This run uses the IHP SG13G2 PDK with a modified .lib file. The gates' delay, capacitance and power values were changed, so the results differ from those of the original IHP SG13G2. The other PDK files (.lef, .gds, wire RC) are unchanged.

$ cat src/rtl/flit_queue_checked.sv
// First-word-fall-through flit FIFO with per-flit checksum validation,
// drop-or-tag handling of corrupt flits and saturating error statistics.

package types;
  typedef enum logic [1:0] {NOPE = 2'd0, HEAD = 2'd1, BODY = 2'd2, TAIL = 2'd3} flit_kind_t;

  typedef struct packed {
    flit_kind_t  kind;
    logic [5:0]  packet_id;
    logic [15:0] payload;
    logic [7:0]  checksum;
  } flit_t;
endpackage

// Checksum covers the flit kind and payload; the routing id is protected elsewhere.
module calculate_checksum_comb (
  input  types::flit_t flit,
  output logic         is_valid
);
  logic [7:0] expected_sum;

  always_comb begin
    expected_sum = flit.payload[15:8] ^ flit.payload[7:0] ^ {6'd0, flit.kind};
    is_valid     = (expected_sum == flit.checksum);
  end
endmodule

module flit_queue_checked #(
  parameter int DEPTH       = 8,
  parameter int CHECK_MODE  = 1,
  parameter int AFULL_LEVEL = DEPTH - 2,
  parameter int ERRCNT_W    = 8
) (
  input  logic                       clk,
  input  logic                       rst_n,
  input  logic                       flush,
  input  logic                       in_valid,
  output logic                       in_ready,
  input  types::flit_t               flit_in,
  output logic                       out_valid,
  input  logic                       out_ready,
  output types::flit_t               flit_out,
  output logic                       out_err,
  output logic [$clog2(DEPTH+1)-1:0] count,
  output logic                       almost_full,
  output logic                       err_pulse,
  output logic [ERRCNT_W-1:0]        err_count
);
  localparam int PTR_W = $clog2(DEPTH);
  localparam int CNT_W = $clog2(DEPTH + 1);

  types::flit_t     mem     [DEPTH];
  logic             tag_mem [DEPTH];
  logic [PTR_W-1:0] wr_ptr;
  logic [PTR_W-1:0] rd_ptr;
  logic             chk_valid;
  logic             push;
  logic             pop;
  logic             bad;
  logic             write_en;
  logic             err_event;

  calculate_checksum_comb u_chk (
    .flit     (flit_in),
    .is_valid (chk_valid)
  );

  // Handshake flags depend only on registered occupancy, never on the opposite side.
  always_comb begin
    in_ready    = (count != CNT_W'(DEPTH));
    out_valid   = (count != '0);
    almost_full = (count >= CNT_W'(AFULL_LEVEL));
    push        = in_valid && in_ready;
    pop         = out_valid && out_ready;
    bad         = (CHECK_MODE != 0) && !chk_valid;
    write_en    = push && !flush && !((CHECK_MODE == 1) && bad);
    err_event   = push && !flush && bad;
    flit_out    = mem[rd_ptr];
    out_err     = (CHECK_MODE == 2) && out_valid && tag_mem[rd_ptr];
  end

  always_ff @(posedge clk) begin
    if (write_en) begin
      mem[wr_ptr]     <= flit_in;
      tag_mem[wr_ptr] <= bad;
    end
  end

  always_ff @(posedge clk or negedge rst_n) begin
    if (!rst_n) begin
      wr_ptr <= '0;
      rd_ptr <= '0;
      count  <= '0;
    end else if (flush) begin
      wr_ptr <= '0;
      rd_ptr <= '0;
      count  <= '0;
    end else begin
      if (write_en) wr_ptr <= wr_ptr + PTR_W'(1);
      if (pop)      rd_ptr <= rd_ptr + PTR_W'(1);
      case ({write_en, pop})
        2'b10:   count <= count + CNT_W'(1);
        2'b01:   count <= count - CNT_W'(1);
        default: count <= count;
      endcase
    end
  end

  // The counter follows the registered strobe, so it is untouched by flush.
  always_ff @(posedge clk or negedge rst_n) begin
    if (!rst_n) begin
      err_pulse <= 1'b0;
      err_count <= '0;
    end else begin
      err_pulse <= err_event;
      if (err_pulse && (err_count != '1)) err_count <= err_count + ERRCNT_W'(1);
    end
  end
endmodule

$ cat config.mk
export PLATFORM = ihp-sg13g2
export DESIGN_NAME = flit_queue_checked
export DESIGN_NICKNAME = d
export VERILOG_FILES = /design/src/rtl/flit_queue_checked.sv
export SDC_FILE = /design/constraint.sdc
export NUM_CORES = 1
export LEC_CHECK = 0
export BUFFER_PORTS_ARGS = -buffer_cell sg13g2_buf_2
export CORE_ASPECT_RATIO = 0.8
export CORE_MARGIN = 24
export CORE_UTILIZATION = 25
export DETAILED_ROUTE_END_ITERATION = 16
export LIB_FILES = /design/modified/sg13g2_stdcell_typ_1p20V_25C.lib
export SETUP_SLACK_MARGIN = 0.02
export SYNTH_ARGS = -nofsm -noshare
export SYNTH_HDL_FRONTEND = slang
export SYNTH_HIERARCHICAL = 1
export SYNTH_SLANG_ARGS = --single-unit
$ cat constraint.sdc
create_clock -name clk -period 6.2 [get_ports clk]
set_input_delay 0.31 -clock clk [delete_from_list [all_inputs] [get_ports clk]]
set_output_delay 0.31 -clock clk [all_outputs]
set_load 0.005 [all_outputs]
$ cat ihp-sg13g2_excerpts/config.mk
# Excerpt of ihp-sg13g2/config.mk
# The design's config.mk overrides what is set with ?=.
export DONT_USE_CELLS += \
sg13g2_lgcp_1 \
sg13g2_sighold \
sg13g2_slgcp_1 \
sg13g2_dfrbp_2
export IO_PLACER_V ?= Metal2
export IO_PLACER_H ?= Metal3
export MIN_ROUTING_LAYER    ?= Metal2
export MAX_ROUTING_LAYER    ?= Metal5
$ cat ihp-sg13g2_excerpts/tech.lef
# Excerpt of ihp-sg13g2/lef/sg13g2_tech.lef
LAYER Metal2
  TYPE ROUTING ;
  DIRECTION VERTICAL ;
  PITCH 0.48 ;
  WIDTH 0.20 ;
END Metal2
LAYER Metal3
  TYPE ROUTING ;
  DIRECTION HORIZONTAL ;
  PITCH 0.42 ;
  WIDTH 0.20 ;
END Metal3
LAYER Metal4
  TYPE ROUTING ;
  DIRECTION VERTICAL ;
  PITCH 0.48 ;
  WIDTH 0.20 ;
END Metal4
LAYER Metal5
  TYPE ROUTING ;
  DIRECTION HORIZONTAL ;
  PITCH 0.42 ;
  WIDTH 0.20 ;
END Metal5
# Excerpt of ihp-sg13g2/lef/sg13g2_stdcell.lef
SITE CoreSite
  CLASS CORE ;
  SIZE 0.48 BY 3.78 ;
END CoreSite
$ cat ihp-sg13g2_excerpts/setRC.tcl
# Excerpt of ihp-sg13g2/setRC.tcl
# Resistance in kohm and capacitance in pF, per um of wire. Final timing uses extracted values instead.
set_layer_rc -layer Metal2 -resistance 2.53519E-03 -capacitance 1.69121E-04
set_layer_rc -layer Metal3 -resistance 1.54329E-03 -capacitance 1.82832E-04
set_layer_rc -layer Metal4 -resistance 6.31424E-04 -capacitance 1.66454E-04
set_layer_rc -layer Metal5 -resistance 6.84051E-04 -capacitance 8.57431E-05
set_wire_rc -signal -resistance 2.07259E-03 -capacitance 1.73072E-04
set_wire_rc -clock -resistance 2.48603E-03 -capacitance 1.44812E-04
$ cat ihp-sg13g2_excerpts/modified/cells.lib
/* modified .lib: these are not the original PDK's values */
/* Excerpt of the modified library that the flow read. It holds, for a selection of cell families,
   the type with the most instances after synthesis of the first run. It also covers part of the
   worst setup path after layout of the first run. Some of that path's arcs have their delay table,
   with only the index points near the path's slews and loads. Of an arc's conditions, only those
   that set its delay on the path are kept. Further tables are examples, with their first few index
   points only. Other cells, attributes and tables are omitted. */
/* /design/modified/sg13g2_stdcell_typ_1p20V_25C.lib (modified) */
library (sg13g2_stdcell_typ_1p20V_25C) {
  delay_model : table_lookup;
  capacitive_load_unit (1,pf);
  leakage_power_unit : "1pW";
  time_unit : "1ns";
  voltage_unit : "1V";
  nom_voltage : 1.2;
  power_lut_template (POWER_7x7ds1) {
    variable_1 : input_transition_time;
    variable_2 : total_output_net_capacitance;
  }
  lu_table_template (TIMING_DELAY_7x7ds1) {
    variable_1 : input_net_transition;
    variable_2 : total_output_net_capacitance;
  }
  power_lut_template (passive_POWER_7x1ds1) {
    variable_1 : input_transition_time;
  }
  cell (sg13g2_a21oi_1) {
    area : 9.072;
    cell_leakage_power : 264.442;
    pin (Y) {
      direction : "output";
      function : "!((A1*A2)+B1)";
      max_capacitance : 0.3;
      timing () {
        related_pin : "A1";
        timing_sense : negative_unate;
        timing_type : combinational;
        cell_rise (TIMING_DELAY_7x7ds1) {
          index_1 ("0.0186, 0.0966, 0.174");
          index_2 ("0.001, 0.0234, 0.039");
          values ( \
            "0.0745872, 0.284138, 0.42729", \
            "0.11551, 0.335748, 0.479574", \
            "0.137911, 0.379139, 0.524795" \
          );
        }
      }
    }
    pin (A1) {
      direction : "input";
      capacitance : 0.00274267;
    }
    pin (A2) {
      direction : "input";
      capacitance : 0.00277504;
    }
    pin (B1) {
      direction : "input";
      capacitance : 0.00261924;
    }
  }
  cell (sg13g2_and2_1) {
    area : 9.072;
    cell_leakage_power : 218.8;
    pin (X) {
      direction : "output";
      function : "(A*B)";
      max_capacitance : 0.3;
      timing () {
        related_pin : "A";
        timing_sense : positive_unate;
        timing_type : combinational;
        cell_rise (TIMING_DELAY_7x7ds1) {
          index_1 ("0.0186, 0.0966");
          index_2 ("0.001, 0.0234, 0.039");
          values ( \
            "0.0662975, 0.135082, 0.178785", \
            "0.0984872, 0.168245, 0.211872" \
          );
        }
      }
    }
    pin (A) {
      direction : "input";
      capacitance : 0.00284767;
    }
    pin (B) {
      direction : "input";
      capacitance : 0.00284045;
    }
  }
  cell (sg13g2_buf_1) {
    area : 7.2576;
    cell_leakage_power : 170.991;
    pin (X) {
      direction : "output";
      function : "A";
      max_capacitance : 0.3;
      timing () {
        related_pin : "A";
        timing_sense : positive_unate;
        timing_type : combinational;
        cell_rise (TIMING_DELAY_7x7ds1) {
          index_1 ("0.174, 0.3294");
          index_2 ("0.0648, 0.108");
          values ( \
            "0.47236, 0.670646", \
            "0.524365, 0.722418" \
          );
        }
      }
      internal_power () {
        related_pin : "A";
        rise_power (POWER_7x7ds1) {
          index_1 ("0.0186, 0.0966");
          index_2 ("0.001, 0.0234");
          values ( \
            "0.00548584, 0.00587944", \
            "0.00522533, 0.00554795" \
          );
        }
      }
    }
    pin (A) {
      direction : "input";
      capacitance : 0.00230866;
    }
  }
  cell (sg13g2_buf_2) {
    area : 9.072;
    pin (X) {
      direction : "output";
      function : "A";
      max_capacitance : 0.6;
      timing () {
        related_pin : "A";
        timing_sense : positive_unate;
        timing_type : combinational;
        cell_fall (TIMING_DELAY_7x7ds1) {
          index_1 ("0.0186, 0.0966");
          index_2 ("0.001, 0.0468, 0.078");
          values ( \
            "0.100729, 0.202237, 0.260215", \
            "0.160592, 0.264246, 0.322364" \
          );
        }
      }
    }
    pin (A) {
      direction : "input";
      capacitance : 0.00267165;
    }
  }
  cell (sg13g2_dfrbpq_1) {
    area : 48.9888;
    cell_leakage_power : 755.564;
    pin (Q) {
      direction : "output";
      function : "IQ";
      max_capacitance : 0.3;
      timing () {
        related_pin : "CLK";
        timing_sense : non_unate;
        timing_type : rising_edge;
        cell_rise (TIMING_DELAY_7x7ds1) {
          index_1 ("0.0186, 0.0966, 0.174");
          index_2 ("0.039, 0.0648, 0.108");
          values ( \
            "0.243682, 0.309803, 0.419781", \
            "0.278883, 0.344674, 0.454726", \
            "0.302377, 0.368158, 0.478176" \
          );
        }
      }
    }
    pin (CLK) {
      direction : "input";
      capacitance : 0.00249271;
      internal_power () {
        rise_power (passive_POWER_7x1ds1) {
          index_1 ("0.0186, 0.0966");
          values ( \
            "0.00916884, 0.00884821" \
          );
        }
      }
    }
    pin (D) {
      direction : "input";
      capacitance : 0.00127766;
    }
    pin (RESET_B) {
      direction : "input";
      capacitance : 0.00457799;
    }
    ff (IQ,IQN) {
      clear : "RESET_B'";
      clocked_on : "CLK";
      next_state : "D";
    }
  }
  cell (sg13g2_inv_1) {
    area : 5.4432;
    cell_leakage_power : 84.4243;
    pin (Y) {
      direction : "output";
      function : "!(A)";
      max_capacitance : 0.3;
      timing () {
        related_pin : "A";
        timing_sense : negative_unate;
        timing_type : combinational;
        cell_rise (TIMING_DELAY_7x7ds1) {
          index_1 ("0.0186, 0.0966");
          index_2 ("0.001, 0.0234");
          values ( \
            "0.020976, 0.0865948", \
            "0.0406301, 0.129927" \
          );
        }
      }
    }
    pin (A) {
      direction : "input";
      capacitance : 0.00306817;
    }
  }
  cell (sg13g2_mux2_1) {
    area : 18.144;
    cell_leakage_power : 416.313;
    pin (X) {
      direction : "output";
      function : "(!S*A0)+(S*A1)";
      max_capacitance : 0.3;
      timing () {
        related_pin : "A1";
        timing_sense : positive_unate;
        timing_type : combinational;
        cell_fall (TIMING_DELAY_7x7ds1) {
          index_1 ("0.0186, 0.0966, 0.174");
          index_2 ("0.001, 0.0234");
          values ( \
            "0.106693, 0.188945", \
            "0.141543, 0.224881", \
            "0.167969, 0.253645" \
          );
        }
      }
      internal_power () {
        related_pin : "S";
        rise_power (POWER_7x7ds1) {
          index_1 ("0.0186, 0.0966, 0.174");
          index_2 ("0.001, 0.0234");
          values ( \
            "0.00626297, 0.00652559", \
            "0.00619995, 0.00644924", \
            "0.00617842, 0.00637886" \
          );
        }
      }
    }
    pin (A0) {
      direction : "input";
      capacitance : 0.00244688;
    }
    pin (A1) {
      direction : "input";
      capacitance : 0.00253846;
    }
    pin (S) {
      direction : "input";
      capacitance : 0.00444427;
    }
  }
  cell (sg13g2_mux4_1) {
    area : 38.1024;
    pin (X) {
      direction : "output";
      function : "(A0*(!S0*!S1))+(A1*(S0*!S1))+(A2*(!S0*S1))+(A3*(S0*S1))";
      max_capacitance : 0.3;
      timing () {
        related_pin : "S0";
        timing_sense : negative_unate;
        timing_type : combinational;
        when : "(A2 * !A3 * S1)";
        cell_fall (TIMING_DELAY_7x7ds1) {
          index_1 ("0.174, 0.3294, 0.6408");
          index_2 ("0.001, 0.0234, 0.039");
          values ( \
            "0.285654, 0.37444, 0.418326", \
            "0.326533, 0.415109, 0.458817", \
            "0.387606, 0.476477, 0.520039" \
          );
        }
      }
    }
    pin (A0) {
      direction : "input";
      capacitance : 0.00244851;
    }
    pin (A1) {
      direction : "input";
      capacitance : 0.00242857;
    }
    pin (A2) {
      direction : "input";
      capacitance : 0.00244732;
    }
    pin (A3) {
      direction : "input";
      capacitance : 0.00250167;
    }
    pin (S0) {
      direction : "input";
      capacitance : 0.00725893;
    }
    pin (S1) {
      direction : "input";
      capacitance : 0.00441588;
    }
  }
  cell (sg13g2_nand4_1) {
    area : 10.8864;
    cell_leakage_power : 192.301;
    pin (Y) {
      direction : "output";
      function : "!(A*B*C*D)";
      max_capacitance : 0.3;
      timing () {
        related_pin : "A";
        timing_sense : negative_unate;
        timing_type : combinational;
        cell_rise (TIMING_DELAY_7x7ds1) {
          index_1 ("0.0186, 0.0966");
          index_2 ("0.001, 0.0234");
          values ( \
            "0.0365209, 0.121608", \
            "0.0703839, 0.179557" \
          );
        }
      }
    }
    pin (A) {
      direction : "input";
      capacitance : 0.00338782;
    }
    pin (B) {
      direction : "input";
      capacitance : 0.0035522;
    }
    pin (C) {
      direction : "input";
      capacitance : 0.0035743;
    }
    pin (D) {
      direction : "input";
      capacitance : 0.00353922;
    }
  }
  cell (sg13g2_nor2_1) {
    area : 7.2576;
    cell_leakage_power : 102.825;
    pin (Y) {
      direction : "output";
      function : "!(A+B)";
      max_capacitance : 0.3;
      timing () {
        related_pin : "A";
        timing_sense : negative_unate;
        timing_type : combinational;
        cell_rise (TIMING_DELAY_7x7ds1) {
          index_1 ("0.0186, 0.0966, 0.174");
          index_2 ("0.001, 0.0234, 0.039");
          values ( \
            "0.0541128, 0.223063, 0.338878", \
            "0.0846377, 0.263212, 0.379416", \
            "0.101224, 0.298243, 0.41593" \
          );
        }
      }
    }
    pin (A) {
      direction : "input";
      capacitance : 0.00328393;
    }
    pin (B) {
      direction : "input";
      capacitance : 0.00315258;
    }
  }
  cell (sg13g2_o21ai_1) {
    area : 9.072;
    cell_leakage_power : 322.932;
    pin (Y) {
      direction : "output";
      function : "!((A1+A2)*B1)";
      max_capacitance : 0.3;
      timing () {
        related_pin : "A1";
        timing_sense : negative_unate;
        timing_type : combinational;
        cell_rise (TIMING_DELAY_7x7ds1) {
          index_1 ("0.0186, 0.0966");
          index_2 ("0.001, 0.0234");
          values ( \
            "0.0655047, 0.219154", \
            "0.0934413, 0.250911" \
          );
        }
      }
    }
    pin (A1) {
      direction : "input";
      capacitance : 0.00343898;
    }
    pin (A2) {
      direction : "input";
      capacitance : 0.00340741;
    }
    pin (B1) {
      direction : "input";
      capacitance : 0.00327382;
    }
  }
  cell (sg13g2_or3_1) {
    area : 12.7008;
    cell_leakage_power : 220.681;
    pin (X) {
      direction : "output";
      function : "(A+B+C)";
      max_capacitance : 0.3;
      timing () {
        related_pin : "A";
        timing_sense : positive_unate;
        timing_type : combinational;
        cell_rise (TIMING_DELAY_7x7ds1) {
          index_1 ("0.0186, 0.0966, 0.174");
          index_2 ("0.001, 0.0234, 0.039");
          values ( \
            "0.090379, 0.185076, 0.24627", \
            "0.147619, 0.242868, 0.304006", \
            "0.186535, 0.283312, 0.344397" \
          );
        }
      }
    }
    pin (A) {
      direction : "input";
      capacitance : 0.00249046;
    }
    pin (B) {
      direction : "input";
      capacitance : 0.00242652;
    }
    pin (C) {
      direction : "input";
      capacitance : 0.00230696;
    }
  }
  cell (sg13g2_tiehi) {
    area : 7.2576;
    cell_leakage_power : 81.8732;
    pin (L_HI) {
      direction : "output";
      function : "1";
    }
  }
  cell (sg13g2_xnor2_1) {
    area : 14.5152;
    cell_leakage_power : 354.476;
    pin (Y) {
      direction : "output";
      function : "!(A^B)";
      max_capacitance : 0.3;
      timing () {
        related_pin : "A";
        timing_sense : non_unate;
        timing_type : combinational;
        cell_rise (TIMING_DELAY_7x7ds1) {
          index_1 ("0.0186, 0.0966");
          index_2 ("0.001, 0.0234, 0.039");
          values ( \
            "0.0674512, 0.231155, 0.34267", \
            "0.101603, 0.271043, 0.38301" \
          );
        }
      }
    }
    pin (A) {
      direction : "input";
      capacitance : 0.00697102;
    }
    pin (B) {
      direction : "input";
      capacitance : 0.0063095;
    }
  }
}
# results with the modified .lib
# Word level (Yosys, flattened, before mapping)
# Memories as Yosys holds them, arrays and structs flattened.
# Index checks and enable logic that the tools add are counted.
# classes
add_sub_neg	5
n_lt_le_gt_ge	1
eq_ne	5
muxes	8
n_bitwise	2
n_reduce_logical	12
# ops
op	n
$mux 3	4
$add 8x1->8 const B	1
$eq 8x8->1	1
$ne 8x8->1 const B	1
$pmux 4 s2	1
$xor 8x2->8	1
$xor 8x8->8	1
$add 3x1->3 const B	2
$logic_and 1x1->1	6
$add 4x1->4 const B	1
$ge 4x3->1 const B	1
$mux 4	1
$ne 4x4->1 const B	1
$reduce_bool 2->1	2
$reduce_bool 4->1	1
$sub 4x1->4 const B	1
$reduce_bool 3->1	1
$eq 2x1->1 const B	1
$eq 2x2->1 const B	1
$logic_not 1->1	2
$mux 1	2
# word_totals
reg_bits	19
ram_bits	256
in_bits	37
out_inout_bits	49
wordCells	39
memories	1
# mem_list
name	words	width	rd	rd_clocked_by_memory_dff	wr	line	text
mem	8	32	1	0	1	52	types::flit_t mem [DEPTH];

# Depth between registers and ports, before layout
# Gate-level depths: netlist of the first run.
# logic_depth
ltp_word	7
ltp_mapped	9
mapped_depth_nobuf	8

# Hierarchy
# The synthesis of the first run kept the hierarchy.
# by_module_without_submodules
mod	n_inst	cells_per_inst	area_each_um2	seq_area_each_um2
flit_queue_checked	1	830	23324.0	13471.9
calculate_checksum_comb	1	21	290.3	0.0

# Least setup slack after synthesis of the first run
# Ideal clock, no wire load.
# synth_path
path_type	input to register
start	input flit_in[2] in the netlist's numbering
end	memory mem[7][10] in the netlist's numbering
setup_time_ns	0.114
t_arrival_ns	2.135
required_time_ns	6.086
setup_slack_ns	3.951
path_stages	9
n_path_buf	2
cell_sequence	xor2_1 -> xnor2_1 -> nand4_1 -> nor2_1 -> buf_2 -> nand2_1 -> nor4_2 -> buf_8 -> mux2_1
# synth_between
elab_chain_len	4
# synth_rtl
element	line	text
start: declaration	39	input types::flit_t flit_in,
$eq 8x8->1	24	is_valid = (expected_sum == flit.checksum);
named net chk_valid	56	logic chk_valid;
$logic_and 1x1->1	76	write_en = push && !flush && !((CHECK_MODE == 1) && bad);
$mux 1 (2 in series)	--	
end: declaration	52	
# The timed path passes the listed nets, and every way through them passes these cells.

# Cells and area after synthesis of the first run, for the excerpt's cell types
# synth_cells_by_type
cell	n	area_um2
mux2_1	290	5261.8
dfrbpq_1	275	13471.9
mux4_1	64	2438.6
buf_1	50	362.9
buf_2	16	145.2
a21oi_1	14	127.0
xnor2_1	12	174.2
nand4_1	11	119.8
nor2_1	10	72.6
o21ai_1	5	45.4
or3_1	4	50.8
and2_1	4	36.3
inv_1	4	21.8
tiehi	1	7.3
other types (24)	91	1279.1
all cells	851	23614.3

# Worst setup path after layout of the first run, arc by arc
# Loads are pin plus wire capacitance. Wire resistance can move a delay away from a plain table lookup.
# layout_launch
path_type	register to output
launch_clk_at_ns	0.4812
# layout_arcs
cell	pins	edge_in_out	input_wire_delay_ns	in_slew_ns	load_cap_pF	arc_delay_ns
dfrbpq_1	CLK to Q	rise to rise	0.0000	0.0421	0.0566	0.2983
buf_1	A to X	rise to rise	0.0023	0.2150	0.0740	0.5277
buf_2	A to X	rise to rise	0.0004	0.5027	0.0795	0.5049
buf_1	A to X	rise to rise	0.0030	0.2812	0.0898	0.6216
mux4_1	S0 to X	rise to fall	0.0024	0.6078	0.0048	0.3961
mux2_1	A1 to X	fall to fall	0.0000	0.0619	0.0130	0.1703
buf_2	A to X	fall to fall	0.0003	0.0722	0.0083	0.1583
# layout_path_end
t_arrival_ns	3.1670
required_time_ns	5.8900
setup_slack_ns	2.7230

# results with the modified .lib
==> flow_summary_export.csv, run 1 <==
group,metric,value,unit
finish,diodes,0,
sta,worst_pin_slew,0.742,ns
pwr,swShare,16.5,%
sta,max_freq,0.288,GHz
synth,synth-seq-area-share,57.0,%
floorplan,core,93400,µm²
floorplan,dieArea,126000,µm²
critical_path,arrival,3.17,ns
critical_path,critPathLaunchType,"register",
synth,synth_top_cell_area_share,57.0,%
sta,drv_fanout,0,
global_route,grt_pass1_wl,65.1,mm
sta,period_minus_slack,3.48,ns
floorplan,die_w,392,µm
clock_network,ctsResizeCount,0,
detailed_routing,routed_wl,44.3,mm
finish,final_cell_mix,"mux2_1 (290), dfrbpq_1 (275), tiehi (256)",
sta,finalCritPeriodShare,56.1,%
global_route,grt_overflow,0,
placed_design,gp_congestion,0.467,
pwr,power.leakage,6060,nW
clock_network,cts_sinks,275,
finish,final_util,30.1,%
clock_network,clk_latency,0.49,ns
clock_network,path_clk_slew,0.05,ns
pwr,combPwrFrac,3.5,%
floorplan,io_pins,86,
pwr,clockPowerShare,43.0,%
synth,syn_area,23600,µm²
sta,grt_setup_unrepaired,"no",
clock_network,postCtsSetupBuffers,0,
critical_path,crit_chain,"buf_1, buf_2, buf_1, mux4_1, mux2_1, buf_2",
detailed_routing,ant_nets,0,
finish,nNetsFinal,1276,
critical_path,critical-path-top-delay-family,"buffers and inverters",
finish,fin_cells,1243,
synth,synth.area.top_cells,"dfrbpq_1 (57%), mux2_1 (22%), mux4_1 (10%)",
clock_network,numCtsBuffers,44,
sta,worst_clock_skew,0.00985,ns
sta,hold_viol,0,
synth,syn_area_per_cell,27.7,µm²
sta,setup_viol,0,
synth,ys_seq_elements,275,
synth,yosysTopAreaCell,"dfrbpq_1",
clock_network,cts-root-buf,"buf_16",
global_route,antenna_found_initial,0,
detailed_routing,avgRoutedWirePerCell,35.6,µm
pwr,intPower,3.17,mW
min_path,min_path_type,"in2async",
critical_path,crit_slowest_cell,"buf_1",
global_route,grt_pass1_vias,8161,
critical_path,critPathKind,"reg2out",
detailed_routing,drtPass1Iterations,4,
finish,area_growth,18.9,%
pwr,vdd_ir_drop_max,1390,µV
sta,maxSlewHeadroom,70.4,%
placed_design,portBuffers,84,
detailed_routing,via_per_inst,5.92,
floorplan,rows,72,
synth,ys_warn_count,4,
synth,postSynthCellCount,851,
pwr,pwr-share-seq,53.5,%
job,cap_violations,0,
detailed_routing,drt_iter0_drc,353,
critical_path,crit_path_max_fanout,8,
sta,tns,0,ns
placed_design,dp_hpwl,33.5,mm
placed_design,placed_cells,1193,
clock_network,cts_buffer_depth,3,
synth,ys_types,38,
critical_path,cp_num_buf_inv,4,
clock_network,hold_buffers,0,
finish,drive_gt1_share,11.5,%
pwr,pwr_density_cell,135,nW/µm²
floorplan,die_h,323,µm
finish,final_common_cell,"mux2_1",
critical_path,max_stage_delay,0.62,ns
global_route,grt_use_total,4.50,%
clock_network,htree_levels,3,
detailed_routing,drc,0,
critical_path,crit_required,5.89,ns
floorplan,num_tap_cells,0,
critical_path,worstSetupEndpointType,"output port",
sta,slew_viol_final,0,
floorplan,initial_core_util,25.3,%
clock_network,cts_tree,"done",
outcome,outcome,"complete, no violations",
detailed_routing,via_count,7359,
global_route,grt_max_degree,9,
pwr,p_switching,0.629,mW
sta,hold_ws,0.106,ns
==> power by group through the flow <==
| stage | Clock (mW) | Sequential, mW | Combinational (mW) |
|---|---|---|---|
| finish | 1.64 | 2.04 | 0.132 |
| global route | 1.72 | 2.04 | 0.151 |
| CTS | 1.65 | 2.03 | 0.135 |
| detailed placement | 0 | 2.06 | 0.134 |
| global placement | 0 | 2.06 | 0.133 |
| floorplan | 0 | 2.06 | 0.0727 |
==> through the flow <==
stage / power, mW / instance area (µm²) / setup WS [ns]
after floorplan: 2.13 / 25500 / 3.95
after global placement: 2.19 / 25800 / 2.48
after detailed placement: 2.20 / 25800 / 2.38
after CTS: 3.82 / 28100 / 2.60
after global routing: 3.90 / 28100 / 2.52
final: 3.80 / 28100 / 2.72
==> synth_stat cells, drive strengths merged <==
| cell | instances |
|---|---|
| a21oi | 15 |
| xnor2 | 12 |
| and3 | 1 |
| a21o | 1 |
| nand3 | 8 |
| nor3 | 4 |
| mux4 | 64 |
| mux2 | 290 |
| nand2 | 10 |
| or3 | 4 |
| and2 | 5 |
| nor2 | 11 |
| or2 | 1 |
| xor2 | 12 |
| nand3b | 1 |
| tielo | 1 |
| and4 | 2 |
| nand2b | 5 |
| buf | 96 |
| nand4 | 11 |
| nor2b | 4 |
| inv | 5 |
| dfrbpq | 275 |
| tiehi | 1 |
| a22oi | 2 |
| nor4 | 2 |
| o21ai | 5 |
| or4 | 3 |
==> per-layer routing <==
layer / wire, µm / vias to the layer above / GRT usage, %
Metal2: 25200 / 3373 / 11.7
Metal3: 18400 / 82 / 6.85
Metal1: - / 3904 / -
Metal4: 701 / 0 / 0.00671
Metal5: 0 / - / 0
==> state kept, by name, indices dropped and copies added (netlist names) <==
signal	count
err_pulse	1
rd_ptr	3
count	4
wr_ptr	3
err_count	8
mem	256
==> cell families (layout without fill, tap and decap cells) <==
kind of cell           after synthesis  in the layout  synth area share, %
multiplexers                       354            354                 32.6
flip-flops                         275            275                 57.0
buffers and inverters              101            238                 4.79
AND/OR/NAND/NOR                     72             72                 3.08
XOR/XNOR                            24             24                 1.48
AO/OA/AOI/OAI                       23             23                0.937
other                                2            257               0.0615
==> cell type report <==
cell class	instances	area [µm²]
Inverter	5	29.0
Fill cell	5933	65300
Multi-Input combinational cell	473	9000
Tie cell	257	1870
Clock inverter	1	10.9
Timing Repair Buffer	183	1480
Clock buffer	49	2220
Sequential cell	275	13500
==> final timing paths <==
path,startpoint,cells after the start,slack [ns],endpoint
worst max-delay path,rd_ptr[2],6,2.72,flit_out[14]
worst min-delay path,rst_n,1,0.11,err_count[7]
worst max register to register,count[0],6,3.59,mem[4][21]
worst min register to register,mem[0][25],1,0.31,mem[0][25]
max in group asynchronous,rst_n,3,5.16,wr_ptr[2]
min in group clk,flush,2,0.11,wr_ptr[1]
==> worst register-to-register path, delay by kind of cell, from the launching register on <==
kind	cells	stage delay [ns]
DFF	1	0.21
muxes	1	0.28
AOI/OAI and AO/OA	1	0.27
and+or+nand+nor	2	0.55
buffers and inverters	2	1.19
No activity file was read; power rests on OpenSTA's default activity.
==> run 2: changes to the inputs <==
- ABC_AREA: default -> 1
- clock period: 6.2 -> 3 ns (I/O delays scaled with it)
# results with the modified .lib
==> run 2 against run 1 <==
Register-to-register slack got worse by 2.9 ns. Hold slack worse by 0.059 ns. First-iteration DRC count grew 37%. Utilization rose by 0.30 points. Clock skew up 0.0016 ns. Clock-buffer cell count unchanged. Flip-flop and latch count stayed put. Critical endpoint is now flit_out[8].
==> flow_summary_export.csv, run 2 <==
group,metric,value,unit
outcome,outcome,"complete, no violations",
synth,yosysTopAreaCell,"dfrbpq_1",
detailed_routing,drtPass1Iterations,5,
pwr,finalPower,8.45,mW
sta,setup_viol,0,
synth,ys_seq_elements,275,
synth,synth-seq-area-share,54.9,%
finish,final_common_cell,"o21ai_1",
floorplan,rows,73,
min_path,worstHoldStart,"flit_in[25]",
critical_path,worstRegToRegCells,11,
critical_path,reg2reg_slack,0.70,ns
clock_network,htree_levels,3,
critical_path,cp-startpoint,"rd_ptr[2]",
finish,fin_cells,1998,
finish,diodes,0,
detailed_routing,ant_nets,0,
floorplan,dieArea,131000,µm²
job,cap_violations,0,
synth,syn_area,24500,µm²
critical_path,r2r-end,"mem[6][1]",
detailed_routing,via_per_inst,5.65,
critical_path,arrival,2.54,ns
clock_network,cts_buffer_depth,3,
synth,synth_top_cell_area_share,54.9,%
sta,slew_viol_final,0,
critical_path,crit_path_max_fanout,7,
synth,synth.area.top_cells,"dfrbpq_1 (55%), o21ai_1 (15%), nand2_1 (8.4%)",
sta,drv_fanout,0,
sta,worst_pin_slew,0.526,ns
critical_path,worstSetupEndpointType,"output port",
critical_path,crit_required,2.85,ns
detailed_routing,metal2_length,28.9,mm
critical_path,critPathLaunchType,"register",
clock_network,cts_sinks,275,
critical_path,r2r-start,"count[1]",
placed_design,dp_hpwl,40.6,mm
finish,area_growth,19.5,%
clock_network,numCtsBuffers,44,
finish,final_cell_mix,"o21ai_1 (418), nand2_1 (284), dfrbpq_1 (275)",
min_path,min_path_type,"in2reg",
clock_network,path_clk_slew,0.04,ns
global_route,antenna_found_initial,0,
synth,synth_top_cells_by_count,"o21ai_1 (418), nand2_1 (284), dfrbpq_1 (275)",
global_route,grt_overflow,0,
pwr,power.leakage,6250,nW
sta,hold_ws,0.0464,ns
global_route,grt_pass1_wl,79.8,mm
global_route,grt_max_degree,9,
detailed_routing,metal3WireLength,22.1,mm
floorplan,num_tap_cells,0,
synth,synthFlopType,"dfrbpq_1",
finish,largest_registers,"mem x256, err_count x8, count x4",
detailed_routing,avgRoutedWirePerCell,26.3,µm
synth,synth.most_common_cell,"o21ai_1",
detailed_routing,drc,0,
synth,postSynthCellCount,1546,
critical_path,critPathKind,"reg2out",
sta,period_minus_slack,2.69,ns
detailed_routing,via_count,11282,
sta,hold_viol,0,
synth,ys_types,28,
sta,grt_setup_unrepaired,"no",
clock_network,clk_latency,0.49,ns
pwr,pwr_density_cell,288,nW/µm²
min_path,min_to,"mem[6][25]",
floorplan,io_pins,86,
global_route,grt_use_total,5.13,%
min_path,min_delay_path_depth,3,
sta,finalCritPeriodShare,89.7,%
clock_network,cts-root-buf,"buf_16",
sta,max_freq,0.372,GHz
floorplan,initial_core_util,25.4,%
detailed_routing,wl_metal4,1.46,mm
clock_network,cts_tree,"done",
sta,maxSlewHeadroom,79.0,%
placed_design,place_ws,-0.00861,ns
finish,drive_gt1_share,9.56,%
finish,regMostFlops,"mem",
synth,syn_area_per_cell,15.9,µm²
placed_design,gp_congestion,0.461,
finish,nNetsFinal,2031,
placed_design,portBuffers,84,
placed_design,placed_cells,1946,
finish,largest_reg_flops,256,
detailed_routing,drt_iter0_drc,485,
global_route,grt_pass1_vias,11360,
sta,finalWorstSetupSlack,0.309,ns
pwr,vdd_ir_drop_max,5680,µV
sta,worst_clock_skew,0.0114,ns
floorplan,die_h,328,µm
synth,ys_warn_count,4,
floorplan,core,96600,µm²
detailed_routing,routed_wl,52.5,mm
floorplan,die_w,398,µm
==> run 2: changes by cell type in the layout (fill, tap and decap cells not counted), moves of 25 or more <==
cell and delta:
inv_1 +147, nor2_1 +25, buf_2 +25, mux2_1 -290, nand2b_1 +67, buf_1 +29, mux4_1 -64, nand2_1 +274
nand3_1 +48, o21ai_1 +413, a21oi_1 +76
==> run 2: kinds of logic (layout without fill, tap and decap cells) <==
group	count (synthesis)	after routing	share of synthesized area [%]
and+or+nand+nor	473	473	15.2
buffers and inverters	264	461	9.63
AOI/OAI and AO/OA	511	511	18.9
DFF	275	275	54.9
xor gates and xnor gates	21	21	1.24
other	2	257	0.0591
==> run 2: worst max-delay path: stages, from the launching register on <==
cell,delay (ns)
dfrbpq_1,0.25
inv_1,0.12
buf_1,0.35
buf_1,0.39
buf_1,0.32
a21oi_1,0.19
o21ai_1,0.07
nand3_1,0.16
buf_2,0.19
==> run 2: repair_timing <==
| item | in CTS | in global routing |
|---|---|---|
| endpoints found under the hold margin | 10 | 0 |
| setup buffers | 0 | 0 |
| resized for setup | 0 | 6 |
| setup endpoints to repair | 0 | 10 |
| hold buffers | 2 | 0 |
==> run 2: area by class of cell <==
type | count | area (µm²)
clock inverters | 1 | 10.9
clock buffers | 49 | 2220
multi-input cells | 1005 | 8690
flip-flops and latches | 275 | 13500
inverters | 159 | 884
fillers | 6410 | 67200
repair buffers | 252 | 2180
tie cells | 257 | 1870
==> run 2: through the flow <==
stage | setup TNS (ns) | utilization, % | instance area [µm²]
after floorplan | 0 | - | 26400
after global placement | -0.00956 | 28.0 | 27000
after detailed placement | -0.00990 | 28.0 | 27000
after CTS | 0 | 30.4 | 29300
after global routing | 0 | 30.4 | 29300
final | 0 | 30.4 | 29300
==> run 2: worst max path at each step <==
stage                        end  cells past startpoint
finish               flit_out[8]                      8
global route        flit_out[17]                      8
CTS                  flit_out[8]                      8
detailed placement     mem[6][1]                     17
global placement       mem[6][1]                     17
floorplan              wr_ptr[2]                     15
==> run 2: power breakdown <==
| group | switching [mW] | internal [mW] | total (mW) |
|---|---|---|---|
| Sequential | 0.0640 | 4.21 | 4.28 |
| Clock | 1.13 | 2.27 | 3.40 |
| Combinational | 0.535 | 0.241 | 0.776 |
==> run 2: per-layer routing <==
layer	part of all wire, %	up-vias	global-route usage, %
Metal1	-	5919	-
Metal2	55	5159	12.9
Metal3	42	202	8.04
Metal4	2.8	2	0.0643
Metal5	0.019	-	0
==> run 3: changes to the inputs <==
- CORE_ASPECT_RATIO: 0.8 -> default
# results with the modified .lib
==> run 3 against run 2 <==
Maximum frequency up 1.5%. Largest power group unchanged. Highest routed layer unchanged. Combinational power increased by 3.0%. Critical endpoint is now flit_out[20]. Clock-buffer cell count unchanged.
==> flow_summary_export.csv, run 3 (synthesis results as in run 2) <==
group,metric,value,unit
detailed_routing,drt_iter0_drc,757,
global_route,grt_pass1_vias,11261,
placed_design,portBuffers,84,
global_route,grt_use_total,5.37,%
sta,tns,0,ns
critical_path,r2r-start,"count[3]",
detailed_routing,metal2_length,28.3,mm
pwr,power.leakage,6280,nW
floorplan,io_pins,86,
finish,final_common_cell,"o21ai_1",
floorplan,die_h,361,µm
floorplan,rows,82,
clock_network,cts_sinks,275,
global_route,grt_pass1_wl,81.3,mm
floorplan,core,97000,µm²
sta,period_minus_slack,2.65,ns
sta,maxSlewHeadroom,81.2,%
global_route,antenna_found_initial,0,
critical_path,crit_required,2.85,ns
sta,hold_ws,0.0696,ns
sta,setup_viol,0,
detailed_routing,drtPass1Iterations,5,
sta,worst_clock_skew,0.0234,ns
finish,diodes,0,
job,cap_violations,0,
detailed_routing,drc,0,
finish,area_growth,20.3,%
floorplan,die_w,361,µm
clock_network,clk_latency,0.51,ns
sta,worst_pin_slew,0.470,ns
min_path,min_path_type,"in2reg",
floorplan,initial_core_util,25.3,%
detailed_routing,via_count,11386,
global_route,grt_overflow,0,
pwr,pwr_density_cell,288,nW/µm²
sta,hold_viol,0,
detailed_routing,routed_wl,54.7,mm
placed_design,gp_congestion,0.491,
floorplan,num_tap_cells,0,
detailed_routing,ant_nets,0,
global_route,grt_max_degree,9,
critical_path,critPathKind,"reg2out",
detailed_routing,avgRoutedWirePerCell,27.3,µm
finish,multi_input_area,8690,µm²
detailed_routing,top_layer_used,"Metal5",
clock_network,cts_buffer_depth,3,
clock_network,numCtsBuffers,44,
finish,nNetsFinal,2040,
detailed_routing,via_per_inst,5.67,
critical_path,worstSetupEndpointType,"output port",
detailed_routing,metal3WireLength,24.9,mm
clock_network,cts_tree,"done",
detailed_routing,wl_metal4,1.48,mm
clock_network,htree_levels,3,
sta,drv_fanout,0,
critical_path,cp-startpoint,"rd_ptr[2]",
floorplan,dieArea,131000,µm²
finish,largest_registers,"mem x256, err_count x8, count x4",
sta,max_freq,0.377,GHz
sta,grt_setup_unrepaired,"no",
clock_network,path_clk_slew,0.05,ns
critical_path,arrival,2.50,ns
critical_path,crit_path_max_fanout,8,
clock_network,postCtsSetupBuffers,0,
finish,regMostFlops,"mem",
clock_network,cts-root-buf,"buf_16",
min_path,worstHoldStart,"flit_in[24]",
pwr,vdd_ir_drop_max,5860,µV
sta,slew_viol_final,0,
finish,register_area,13500,µm²
outcome,outcome,"complete, no violations",
finish,drive_gt1_share,10.3,%
finish,final_cell_mix,"o21ai_1 (418), nand2_1 (284), dfrbpq_1 (275)",
finish,fillers,6418,
placed_design,dp_hpwl,42.4,mm
finish,largest_reg_flops,256,
critical_path,critPathLaunchType,"register",
sta,finalCritPeriodShare,88.4,%
## run 3: cell types whose count changed in the layout (fill, tap and decap cells not counted)
cell,change
nor2_2,+1
buf_1,-18
inv_2,+1
buf_8,-1
inv_1,-1
dlygate4sd3_1,+13
buf_4,+2
nor2_1,-1
buf_2,+13
## run 3: final timing paths
| check | to | slack (ns) | depth (start not counted) |
|---|---|---|---|
| setup / recovery | flit_out[20] | 0.35 | 8 |
| hold / removal | mem[3][24] | 0.07 | 3 |
| setup reg to reg | mem[2][5] | 0.65 | 10 |
| hold reg to reg | mem[1][14] | 0.29 | 2 |
| max in group asynchronous | wr_ptr[0] | 1.88 | 3 |
| min in group asynchronous | count[3] | 0.55 | 2 |
## run 3: through the flow
step	cells	setup WS (ns)	power [mW]	util [%]	area, µm²
after floorplan	1801	1.24	4.76	-	26400
after global placement	1942	0.169	5.12	27.8	27000
after detailed placement	1942	0.0726	5.13	27.8	27000
after CTS	1997	0.0749	8.53	30.2	29300
after global routing	2007	0.0243	8.80	30.4	29500
final	2007	0.349	8.49	30.4	29500
## run 3: repair_timing
| item | CTS | global route |
|---|---|---|
| hold buffers | 5 | 10 |
| hold endpoints to repair | 30 | 37 |
| pin swaps | 0 | 1 |
| gates resized for setup | 1 | 18 |
| endpoints found under the setup margin | 6 | 23 |
## run 3: power breakdown
| group | internal, mW | switching, mW | total, mW |
|---|---|---|---|
| Clock | 2.27 | 1.14 | 3.42 |
| Sequential | 4.21 | 0.0681 | 4.28 |
| Combinational | 0.250 | 0.549 | 0.799 |
## run 3: routing by layer
metal,track usage (%),vias up
Metal3,8.95,230
Metal4,0.122,6
Metal2,12.8,5214
Metal1,-,5936
Metal5,0,-
## run 3: area by class of cell
class / instances / share of cell area [%]
multi-input combinational: 1005 / 29.4
tie: 257 / 6.32
timing repair buffer: 261 / 8.07
inverter: 159 / 3.00
sequential: 275 / 45.6
clock inverter: 1 / 0.0369
clock buffer: 49 / 7.53
## run 3: worst max-delay path, cell delays in order (launching register included)
cell and delay (ns):
dfrbpq_1 0.32, inv_1 0.24, buf_2 0.32, buf_1 0.38
o21ai_1 0.10, a21oi_1 0.09, o21ai_1 0.16, nand3_1 0.17
buf_2 0.20
